[src/rtl/screen_pkg.sv]
// Shared types and defaults for the screen sequencer. Build with PAUSE_EN
// defined to add the PAUSED state.
package screen_pkg;

  localparam int RGB_W            = 12;
  localparam int SHOOT_FRAMES_DEF = 120;
  localparam int OVER_FRAMES_DEF  = 180;
  localparam int MAX_ROUNDS_DEF   = 3;
  localparam int V_ACTIVE_DEF     = 480;

`ifdef PAUSE_EN
  typedef enum logic [2:0] {
    TITLE  = 3'd0,
    SHOOT  = 3'd1,
    PLAY   = 3'd2,
    OVER   = 3'd3,
    PAUSED = 3'd4
  } state_e;

  // PAUSED shows as PLAY on the 2-bit screen code.
  function automatic logic [1:0] screen_code(input state_e s);
    logic [2:0] v;
    v = s;
    return (s == PAUSED) ? 2'd2 : v[1:0];
  endfunction
`else
  typedef enum logic [1:0] {
    TITLE = 2'd0,
    SHOOT = 2'd1,
    PLAY  = 2'd2,
    OVER  = 2'd3
  } state_e;

  function automatic logic [1:0] screen_code(input state_e s);
    return s;
  endfunction
`endif

endpackage

[src/rtl/screen_sequencer_if.sv]
// Video timing, button, renderer and VGA signals of the screen sequencer.
// The sequencer takes the slave side; the driving environment takes master.
interface screen_sequencer_if;
  import screen_pkg::*;

  logic [9:0]       Hcount;
  logic [9:0]       Vcount;
  logic             video_on;
  logic             start_btn;
  logic             pause_btn;
  logic             round_done;
  logic [RGB_W-1:0] title_rgb;
  logic [RGB_W-1:0] shoot_rgb;
  logic [RGB_W-1:0] game_rgb;
  logic [RGB_W-1:0] over_rgb;
  logic [3:0]       red;
  logic [3:0]       green;
  logic [3:0]       blue;
  logic             game_en;
  logic [3:0]       round_cnt;
  logic [1:0]       screen;

  // No valid/ready here: inputs are level/pulse signals sampled every clock,
  // outputs are registered and valid every clock after reset.
  modport slave (
    input  Hcount, Vcount, video_on, start_btn, pause_btn, round_done,
    input  title_rgb, shoot_rgb, game_rgb, over_rgb,
    output red, green, blue, game_en, round_cnt, screen
  );

  modport master (
    output Hcount, Vcount, video_on, start_btn, pause_btn, round_done,
    output title_rgb, shoot_rgb, game_rgb, over_rgb,
    input  red, green, blue, game_en, round_cnt, screen
  );
endinterface

[src/rtl/screen_sequencer_btn_sync_edge.sv]
// Two-flop synchroniser for an asynchronous button followed by a
// one-cycle rising-edge pulse.
module btn_sync_edge (
  input  logic clk,
  input  logic rst_n,
  input  logic btn,
  output logic rise
);
  logic s1_q, s1_d;
  logic s2_q, s2_d;
  logic prev_q, prev_d;

  always_comb begin
    s1_d   = btn;
    s2_d   = s1_q;
    prev_d = s2_q;
  end

  always_ff @(posedge clk or negedge rst_n) begin
    if (!rst_n) begin
      s1_q   <= 1'b0;
      s2_q   <= 1'b0;
      prev_q <= 1'b0;
    end else begin
      s1_q   <= s1_d;
      s2_q   <= s2_d;
      prev_q <= prev_d;
    end
  end

  assign rise = s2_q & ~prev_q;
endmodule

[src/rtl/screen_sequencer.sv]
// Game-flow screen sequencer: TITLE/SHOOT/PLAY/OVER, frame-aligned changes,
// registered RGB mux. PAUSE_EN adds a PAUSED state driven by pause_btn.
module screen_sequencer
  import screen_pkg::*;
#(
  parameter int SHOOT_FRAMES = SHOOT_FRAMES_DEF,
  parameter int OVER_FRAMES  = OVER_FRAMES_DEF,
  parameter int MAX_ROUNDS   = MAX_ROUNDS_DEF,
  parameter int V_ACTIVE     = V_ACTIVE_DEF
) (
  input logic               clk,
  input logic               rst_n,
  screen_sequencer_if.slave bus
);
  state_e           state_q, state_d;
  logic [3:0]       round_cnt_q, round_cnt_d;
  logic [7:0]       frame_cnt_q, frame_cnt_d;
  logic             game_en_q, game_en_d;
  logic [RGB_W-1:0] rgb_q, rgb_d;
  logic             start_pend_q, start_pend_d;
  logic             round_pend_q, round_pend_d;
  logic             start_rise;
  logic             frame_tick;
  logic             hold_cnt;
  logic             round_clr;

  assign frame_tick = (bus.Hcount == 10'd0) && (bus.Vcount == 10'(V_ACTIVE));

  btn_sync_edge u_start_sync (
    .clk   (clk),
    .rst_n (rst_n),
    .btn   (bus.start_btn),
    .rise  (start_rise)
  );

`ifdef PAUSE_EN
  logic pause_rise;
  logic pause_pend_q, pause_pend_d;

  btn_sync_edge u_pause_sync (
    .clk   (clk),
    .rst_n (rst_n),
    .btn   (bus.pause_btn),
    .rise  (pause_rise)
  );
`else
  logic unused_pause;
  assign unused_pause = bus.pause_btn;
`endif

  always_comb begin
    state_d     = state_q;
    round_cnt_d = round_cnt_q;
    frame_cnt_d = frame_cnt_q;
    hold_cnt    = 1'b0;
    // Every tick either consumes or discards start_pend; round_pend survives
    // a tick only while paused. A fresh edge in the clearing cycle still sets.
    round_clr    = frame_tick;
`ifdef PAUSE_EN
    round_clr    = frame_tick && (state_q != PAUSED);
    pause_pend_d = pause_rise | (pause_pend_q & ~frame_tick);
`endif
    start_pend_d = start_rise | (start_pend_q & ~frame_tick);
    round_pend_d = bus.round_done | (round_pend_q & ~round_clr);

    if (frame_tick) begin
      case (state_q)
        TITLE: if (start_pend_q) begin
          state_d     = SHOOT;
          round_cnt_d = 4'd0;
        end
        SHOOT: if (frame_cnt_q == 8'(SHOOT_FRAMES - 1)) state_d = PLAY;
        PLAY: begin
          if (round_pend_q) begin
            if (round_cnt_q < 4'(MAX_ROUNDS - 1)) begin
              round_cnt_d = round_cnt_q + 4'd1;
              state_d     = SHOOT;
            end else begin
              state_d = OVER;
            end
          end
`ifdef PAUSE_EN
          else if (pause_pend_q) state_d = PAUSED;
`endif
        end
        OVER: if (start_pend_q || (frame_cnt_q == 8'(OVER_FRAMES - 1))) state_d = TITLE;
`ifdef PAUSE_EN
        PAUSED: if (pause_pend_q) state_d = PLAY;
`endif
        default: state_d = TITLE;
      endcase

`ifdef PAUSE_EN
      hold_cnt = (state_q == PAUSED) || (state_d == PAUSED);
`endif
      if (hold_cnt)                 frame_cnt_d = frame_cnt_q;
      else if (state_d != state_q)  frame_cnt_d = 8'd0;
      else if (frame_cnt_q != 8'hFF) frame_cnt_d = frame_cnt_q + 8'd1;
    end

    game_en_d = (state_d == PLAY);

    case (state_q)
      TITLE:   rgb_d = bus.title_rgb;
      SHOOT:   rgb_d = bus.shoot_rgb;
      PLAY:    rgb_d = bus.game_rgb;
      OVER:    rgb_d = bus.over_rgb;
`ifdef PAUSE_EN
      PAUSED:  rgb_d = {1'b0, bus.game_rgb[11:9], 1'b0, bus.game_rgb[7:5],
                        1'b0, bus.game_rgb[3:1]};
`endif
      default: rgb_d = '0;
    endcase
    if (!bus.video_on) rgb_d = '0;
  end

  always_ff @(posedge clk or negedge rst_n) begin
    if (!rst_n) begin
      state_q      <= TITLE;
      round_cnt_q  <= 4'd0;
      frame_cnt_q  <= 8'd0;
      game_en_q    <= 1'b0;
      rgb_q        <= '0;
      start_pend_q <= 1'b0;
      round_pend_q <= 1'b0;
`ifdef PAUSE_EN
      pause_pend_q <= 1'b0;
`endif
    end else begin
      state_q      <= state_d;
      round_cnt_q  <= round_cnt_d;
      frame_cnt_q  <= frame_cnt_d;
      game_en_q    <= game_en_d;
      rgb_q        <= rgb_d;
      start_pend_q <= start_pend_d;
      round_pend_q <= round_pend_d;
`ifdef PAUSE_EN
      pause_pend_q <= pause_pend_d;
`endif
    end
  end

  assign bus.red       = rgb_q[11:8];
  assign bus.green     = rgb_q[7:4];
  assign bus.blue      = rgb_q[3:0];
  assign bus.game_en   = game_en_q;
  assign bus.round_cnt = round_cnt_q;
  assign bus.screen    = screen_code(state_q);
endmodule
[src/flat_wrapper.sv]
// flat-port wrapper written by rule: the top's interface ports become plain ports
module screen_sequencer_flat import screen_pkg::*;
#(
  parameter int SHOOT_FRAMES = SHOOT_FRAMES_DEF,
  parameter int OVER_FRAMES  = OVER_FRAMES_DEF,
  parameter int MAX_ROUNDS   = MAX_ROUNDS_DEF,
  parameter int V_ACTIVE     = V_ACTIVE_DEF
)
  (clk, rst_n, bus_Hcount, bus_Vcount, bus_video_on, bus_start_btn, bus_pause_btn, bus_round_done, bus_title_rgb, bus_shoot_rgb, bus_game_rgb, bus_over_rgb, bus_red, bus_green, bus_blue, bus_game_en, bus_round_cnt, bus_screen);
  screen_sequencer_if bus_i ();
  input logic clk;
  input logic rst_n;
  input wire logic [$bits(bus_i.Hcount)-1:0] bus_Hcount;
  input wire logic [$bits(bus_i.Vcount)-1:0] bus_Vcount;
  input wire logic [$bits(bus_i.video_on)-1:0] bus_video_on;
  input wire logic [$bits(bus_i.start_btn)-1:0] bus_start_btn;
  input wire logic [$bits(bus_i.pause_btn)-1:0] bus_pause_btn;
  input wire logic [$bits(bus_i.round_done)-1:0] bus_round_done;
  input wire logic [$bits(bus_i.title_rgb)-1:0] bus_title_rgb;
  input wire logic [$bits(bus_i.shoot_rgb)-1:0] bus_shoot_rgb;
  input wire logic [$bits(bus_i.game_rgb)-1:0] bus_game_rgb;
  input wire logic [$bits(bus_i.over_rgb)-1:0] bus_over_rgb;
  output wire logic [$bits(bus_i.red)-1:0] bus_red;
  output wire logic [$bits(bus_i.green)-1:0] bus_green;
  output wire logic [$bits(bus_i.blue)-1:0] bus_blue;
  output wire logic [$bits(bus_i.game_en)-1:0] bus_game_en;
  output wire logic [$bits(bus_i.round_cnt)-1:0] bus_round_cnt;
  output wire logic [$bits(bus_i.screen)-1:0] bus_screen;
  assign bus_i.Hcount = bus_Hcount;
  assign bus_i.Vcount = bus_Vcount;
  assign bus_i.video_on = bus_video_on;
  assign bus_i.start_btn = bus_start_btn;
  assign bus_i.pause_btn = bus_pause_btn;
  assign bus_i.round_done = bus_round_done;
  assign bus_i.title_rgb = bus_title_rgb;
  assign bus_i.shoot_rgb = bus_shoot_rgb;
  assign bus_i.game_rgb = bus_game_rgb;
  assign bus_i.over_rgb = bus_over_rgb;
  assign bus_red = bus_i.red;
  assign bus_green = bus_i.green;
  assign bus_blue = bus_i.blue;
  assign bus_game_en = bus_i.game_en;
  assign bus_round_cnt = bus_i.round_cnt;
  assign bus_screen = bus_i.screen;
  screen_sequencer #(.SHOOT_FRAMES(SHOOT_FRAMES), .OVER_FRAMES(OVER_FRAMES), .MAX_ROUNDS(MAX_ROUNDS), .V_ACTIVE(V_ACTIVE)) u_core (.clk(clk), .rst_n(rst_n), .bus(bus_i));
endmodule
[config.mk]
export PLATFORM = ihp-sg13g2
export DESIGN_NAME = screen_sequencer_flat
export DESIGN_NICKNAME = d
export VERILOG_FILES = /design/src/rtl/screen_pkg.sv /design/src/rtl/screen_sequencer_if.sv /design/src/rtl/screen_sequencer_btn_sync_edge.sv /design/src/rtl/screen_sequencer.sv /design/src/flat_wrapper.sv
export SDC_FILE = /design/constraint.sdc
export NUM_CORES = 1
export LEC_CHECK = 0
export ABC_CLOCK_PERIOD_IN_PS = 1200
export BUFFER_PORTS_ARGS = -buffer_cell sg13g2_buf_2
export CORE_UTILIZATION = 47
export CTS_CLUSTER_SIZE = 4
export DETAILED_ROUTE_END_ITERATION = 8
export PLACE_DENSITY = 0.81
export RECOVER_POWER = 25
export SLEW_MARGIN = 20
export SYNTH_ARGS = -nofsm -noshare
export SYNTH_HDL_FRONTEND = slang
export SYNTH_HIERARCHICAL = 1
export SYNTH_SLANG_ARGS = --single-unit
[constraint.sdc]
create_clock -name clk -period 1.2 [get_ports clk]
set_input_delay 0 -clock clk [delete_from_list [all_inputs] [get_ports clk]]
set_output_delay 0 -clock clk [all_outputs]
set_load 0.005 [all_outputs]
Word-level counts from Yosys, hierarchy flattened
Index checks and enable logic that the tools add are counted.
W data, S select, Z words.
{ "word_totals": {"output_inout_bits": 19, "reg_bits": 32, "word_cells": 56, "in_bits": 74} }
{ "op_classes": {"mux": 16, "n_eq_ne": 12, "order_cmp": 1, "addsub": 2, "reduce_logical": 8, "n_bitwise": 7} }
{ "op_table": {"columns": ["cell", "n"], "rows": [
  ["$pmux W12 S4", 1],
  ["$mux W8", 2],
  ["$mux W2", 7],
  ["$mux W12", 1],
  ["$mux W4", 3],
  ["$eq A10 B9 Y1 const B", 1],
  ["$logic_not A10 Y1", 1],
  ["$add A8 B1 Y8 const B", 1],
  ["$eq A8 B7 Y1 const B", 1],
  ["$eq A8 B8 Y1 const B", 1],
  ["$ne A8 B8 Y1 const B", 1],
  ["$pmux W2 S4", 1],
  ["$pmux W4 S2", 1],
  ["$eq A2 B2 Y1 const B", 3],
  ["$ne A2 B1 Y1 const B", 3],
  ["$reduce_and A5 Y1", 1],
  ["$add A4 B1 Y4 const B", 1],
  ["$lt A4 B2 Y1 const B", 1],
  ["$reduce_bool A2 Y1", 2],
  ["$and A1 B1 Y1", 3],
  ["$eq A2 B1 Y1 const B", 1],
  ["$logic_not A2 Y1", 1],
  ["$ne A2 B2 Y1", 1],
  ["$not A1 Y1", 2],
  ["other kinds (4)", 5]
]} }

Longest topological paths before layout
{ "logic_depth": {"depth_word": 8, "ltp_mapped": 7, "mapped_depth_nobuf": 5} }

Modules after synthesis
Netlist, hierarchy kept.
{ "by_module_without_submodules": {"columns": ["mod", "cells_per_inst", "seq_area_each_um2", "instances", "area_per_inst_um2"], "rows": [
  ["screen_sequencer", 150, 1420.7, 1, 2966.4],
  ["btn_sync_edge", 4, 147.0, 1, 159.7]
]} }

Worst setup path after synthesis
OpenSTA, ideal clock, no wires.
{ "synth_timing": {"path_type": "register -> register", "start": "register u_core.state_q[1], in the netlist u_core/bus.screen[1]", "end": "register u_core.rgb_q[10]", "synth_period_minus_slack_ns": 1.022, "n_path_buf": 2, "setup_slack_ns": 0.178, "required_time_ns": 1.083, "path_stages_with_launch": 5, "arrival_time_ns": 0.905, "setup_time_ns": 0.117, "cell_sequence": "dfrbpq_1 buf_2 buf_2 mux4_1 and2_1"} }
{ "synth_between": {"elab_chain_cells": 3, "elab_cells_between_ends": 6, "cone_classes": "3 x eq/ne; 2 x mux; 1 x reduce/logical"} }
{ "synth_rtl": {"columns": ["item", "line", "text"], "rows": [
  ["start: declaration", "screen_sequencer.sv:15", "state_e state_q, state_d;"],
  ["start signal: assignment", "screen_sequencer.sv:130", "state_q <= state_d;"],
  ["$eq A2 B2 Y1 (tied with other cells)", "screen_sequencer.sv:103", "case (state_q)"],
  ["$pmux W12 S4 (*)", "screen_sequencer.sv:103", null],
  ["$mux W12 (*)", "screen_sequencer.sv:114", "if (!bus.video_on) rgb_d = '0;"],
  ["named net u_core.rgb_d[10]", "screen_sequencer.sv:19", "logic [RGB_W-1:0] rgb_q, rgb_d;"],
  ["end signal: assignment", "screen_sequencer.sv:134", "rgb_q <= rgb_d;"],
  ["end: declaration", "screen_sequencer.sv:19", null]
]} }
The timed path passes the listed nets; every way through them passes the cells marked *.
A chain may end at the register's enable or synchronous reset.

Worst setup path after layout
{ "layout_timing": {"start": "register u_core.frame_cnt_q[5]", "end": "register u_core.frame_cnt_q[0]"} }
{ "layout_between": {"elab_chain_cells": 8, "elab_cells_between_ends": 12, "cone_classes": "4 x eq/ne; 5 x mux; 3 x reduce/logical"} }
{ "layout_rtl": {"columns": ["item", "line", "text"], "rows": [
  ["start: declaration", "screen_sequencer.sv:17", "logic [7:0] frame_cnt_q, frame_cnt_d;"],
  ["start signal: assignment", "screen_sequencer.sv:132", "frame_cnt_q <= frame_cnt_d;"],
  ["$eq A8 B8 Y1", "screen_sequencer.sv:86", "OVER: if (start_pend_q || (frame_cnt_q == 8'(OVER_FRAMES - 1))) state_d = TITLE;"],
  ["$logic_or A1 B1 Y1", "screen_sequencer.sv:86", null],
  ["$mux W2", "screen_sequencer.sv:86", null],
  ["$pmux W2 S4", "screen_sequencer.sv:67", "case (state_q)"],
  ["$mux W2", "screen_sequencer.sv:66", "if (frame_tick) begin"],
  ["$ne A2 B2 Y1", "screen_sequencer.sv:97", "else if (state_d != state_q) frame_cnt_d = 8'd0;"],
  ["$reduce_bool A2 Y1 (no line)", null, null],
  ["$reduce_and A2 Y1 (no line)", null, null]
]} }
Parallel ways exist; a longest one is shown, timed or not. The select of a mux whose other input is x is not followed.

==> results.sh <==
export IMPL_maxCapViolCount=0
export IMPL_p_per_area_mw_per_mm2=500
export IMPL_fanout_violations=0
export IMPL_syn2layout_area_growth_pct=33.6
export IMPL_firstDrtPassIters=4
export IMPL_p_sw_share_pct=13.5
export IMPL_clock_latency_ns=0.22
export IMPL_grt_max_degree=9
export IMPL_outcome="finished, final reports clean"
export IMPL_ios=93
export IMPL_startpoint_type="flip-flop"
export IMPL_cts_buffer_depth=2
export IMPL_internal_power_mw=1.81
export IMPL_critPathMaxFanout=8
export IMPL_start_util_pct=48.5
export IMPL_cts_tree="built"
export IMPL_vias=1484
export IMPL_avgRoutedWirePerCell_um=26.2
export IMPL_die_height_um=117
export IMPL_yosys_register_bits=32
export IMPL_skew_ns=0.00534
export IMPL_remaining_drc_errors=0
export IMPL_fmax_mhz=910
export IMPL_antenna_found_initial=0
export IMPL_grt_pass1_vias=1541
export IMPL_critical_path_class="flip-flop to flip-flop"
export IMPL_final_max_slew_viol_count=0
export IMPL_max_slew_margin_pct=91.4
export IMPL_p_switching_uw=282
export IMPL_dp_cells=255
export IMPL_rrSetupSlack_ns=0.10
export IMPL_ant_nets=0
export IMPL_wl_um=6980
export IMPL_setup_violations=0
export IMPL_reg2regPathDepth=6
export IMPL_nFillCells=311
export IMPL_fin_util_pct=64.9
export IMPL_netlist_instances=154
export IMPL_synthesis_nets=228
export IMPL_critical_path_arrival_ns=1.20
export IMPL_tightest_slew_ns=0.217
export IMPL_core_rowCount=21
export IMPL_die_x_um=117
export IMPL_syn_area_mm2=0.00313
export IMPL_critPathRequiredTime_ns=1.30
export IMPL_final_nets=343
export IMPL_cts_sinks=32
export IMPL_cts_setup_buffers=0
export IMPL_setup_tns_ns=0
export IMPL_synth_top_cell_by_area="dfrbpq_1"
export IMPL_grt_overflow=0
export IMPL_core_mm2=0.00644
export IMPL_die_area_mm2=0.0136
export IMPL_min_period_over_period_pct=91.6
export IMPL_root_buffer="buf_4"
export IMPL_fin_cells=267
export IMPL_clkTransAtPathRegs_ns=0.04
export IMPL_taps=0
export IMPL_p_seq_share_pct=68.7
export IMPL_diodes=0
export IMPL_viasPerCell=5.56
export IMPL_rsz0062_at_grt="false"
export IMPL_drt_initial_drc_count=70
export IMPL_syn_avg_cell_area_um2=20.3
export IMPL_clkPwrFrac_pct=24.0
export IMPL_synth_top_area_share_pct=50.1
export IMPL_io_buffers=91
export IMPL_end_kind="flip-flop"
export IMPL_p_leak_nw=171
export IMPL_synth_top_cells_by_area="dfrbpq_1 (50%), mux4_1 (15%), and2_1 (5.8%)"
export IMPL_hp_class="input port to async pin"
export IMPL_ir_worst_vdd_mv=2.18
export IMPL_ys_seq_area_share_pct=50.1
export IMPL_cts_buffers=9
export IMPL_period_minus_slack_ns=1.10
export IMPL_ys_warn_count=5
export IMPL_drive_gt1_share_pct=39.7
export IMPL_place_congestion=0.578
export IMPL_grt_pass1_wl_um=10300
export IMPL_dp_hpwl_um=5800
export IMPL_comb_power_share_pct=7.3
export IMPL_grtUsageTotal_pct=7.06
export IMPL_final_hold_violation_count=0
export IMPL_htreeDepth=3
export IMPL_yosysUniqueCellTypes=25
[registers in the layout, indices dropped and copies added (netlist names)]
register                    count
u_core/rgb_q                   12
u_core/frame_cnt_q              8
u_core/bus.round_cnt            4
u_core/bus.screen               2
u_core/bus.game_en              1
u_core/round_pend_q             1
u_core/start_pend_q             1
u_core/u_start_sync/prev_d      1
u_core/u_start_sync/prev_q      1
u_core/u_start_sync/s1_q        1
[power groups by stage]
stage	clock (mW)	sequential, mW	combinational [mW]
finish	0.502	1.44	0.152
global route	0.567	1.44	0.166
CTS	0.520	1.44	0.154
detailed placement	0	1.45	0.147
global placement	0	1.45	0.144
floorplan	0	1.45	0.0336
[worst max-delay path: stages (launching register included)]
cell and delay (ns):
dfrbpq_1 0.24, and4_1 0.19, nand4_1 0.14, a22oi_1 0.11, buf_2 0.14, a21oi_1 0.05, mux2_1 0.12
[Yosys cell counts]
library cell  instances
a21o_1                6
a21oi_1              10
a22oi_1               5
and2_1               20
and4_1                2
buf_1                 2
buf_2                 4
buf_4                 1
buf_8                 1
dfrbpq_1             32
inv_1                 5
mux2_1                4
mux4_1               12
nand2_1               5
nand2b_1              4
nand3_1               5
nand4_1               7
nor2_1                6
nor2_2                1
nor2b_1              10
nor2b_2               1
nor4_1                2
nor4_2                2
o21ai_1               4
or2_1                 3
[cell families after synthesis]
family	Yosys count	share of synthesized area, %
buffers and inverters	13	3.71
and+or+nand+nor	68	21.0
AOI/OAI and AO/OA	25	8.24
DFF	32	50.1
muxes	16	16.9
[metrics by stage]
stage               setup slack [ns]  area, um2  power, mW  hold slack (ns)
floorplan                      0.178       3130       1.48           0.0322
global placement               0.130       4000       1.59           0.0907
detailed placement            0.0839       4000       1.60           0.0918
CTS                           0.0794       4180       2.11           0.0143
global route                0.000596       4180       2.17           0.0912
finish                         0.101       4180       2.09            0.101
[layout by cell type (no fill, tap or decap), drive strengths merged]
master	synthesis	layout
dfrbpq	32	32
nor4	4	4
nand2b	4	4
dlygate4sd3	0	3
mux2	4	4
nand3	5	5
a22oi	5	5
a21oi	10	10
inv	5	5
and4	2	2
a21o	6	6
buf	8	118
nor2b	11	11
o21ai	4	4
or2	3	3
mux4	12	12
nand2	5	5
nor2	7	7
nand4	7	7
and2	20	20
[worst paths after layout]
kind,from,to
max,u_core/frame_cnt_q[5]$_DFFE_PN0P_,u_core/frame_cnt_q[0]$_DFFE_PN0P_
max in group asynchronous,rst_n,u_core/bus.round_cnt[2]$_DFFE_PN0P_
min,rst_n,u_core/frame_cnt_q[4]$_DFFE_PN0P_
min reg2reg,u_core/u_start_sync/s1_q$_DFF_PN0_,u_core/u_start_sync/prev_d$_DFF_PN0_
max reg2reg,u_core/frame_cnt_q[5]$_DFFE_PN0P_,u_core/frame_cnt_q[0]$_DFFE_PN0P_
min in group clk,bus_title_rgb[2],u_core/rgb_q[2]$_DFF_PN0_
[metal layers]
layer / global-route usage (%) / vias up / wire (um)
Metal1: - / 823 / -
Metal3: 10.6 / 11 / 3090
Metal2: 18.3 / 650 / 3760
Metal4: 0.386 / 0 / 128
Metal5: 0 / - / 0
[area by class of cell]
class                           count  area (um2)  share of cell area, %
Multi-Input combinational cell    109        1440                   34.5
Sequential cell                    32        1570                   37.6
Timing Repair Buffer              112        1010                   24.1
Clock buffer                        9         131                   3.13
Inverter                            5        27.2                  0.652
[timing repair]
item	CTS	global route
setup endpoints to repair	0	7
endpoints found under the hold margin	6	0
resized for setup	0	1
hold buffers	3	0
(Power assumes the default switching activity.)
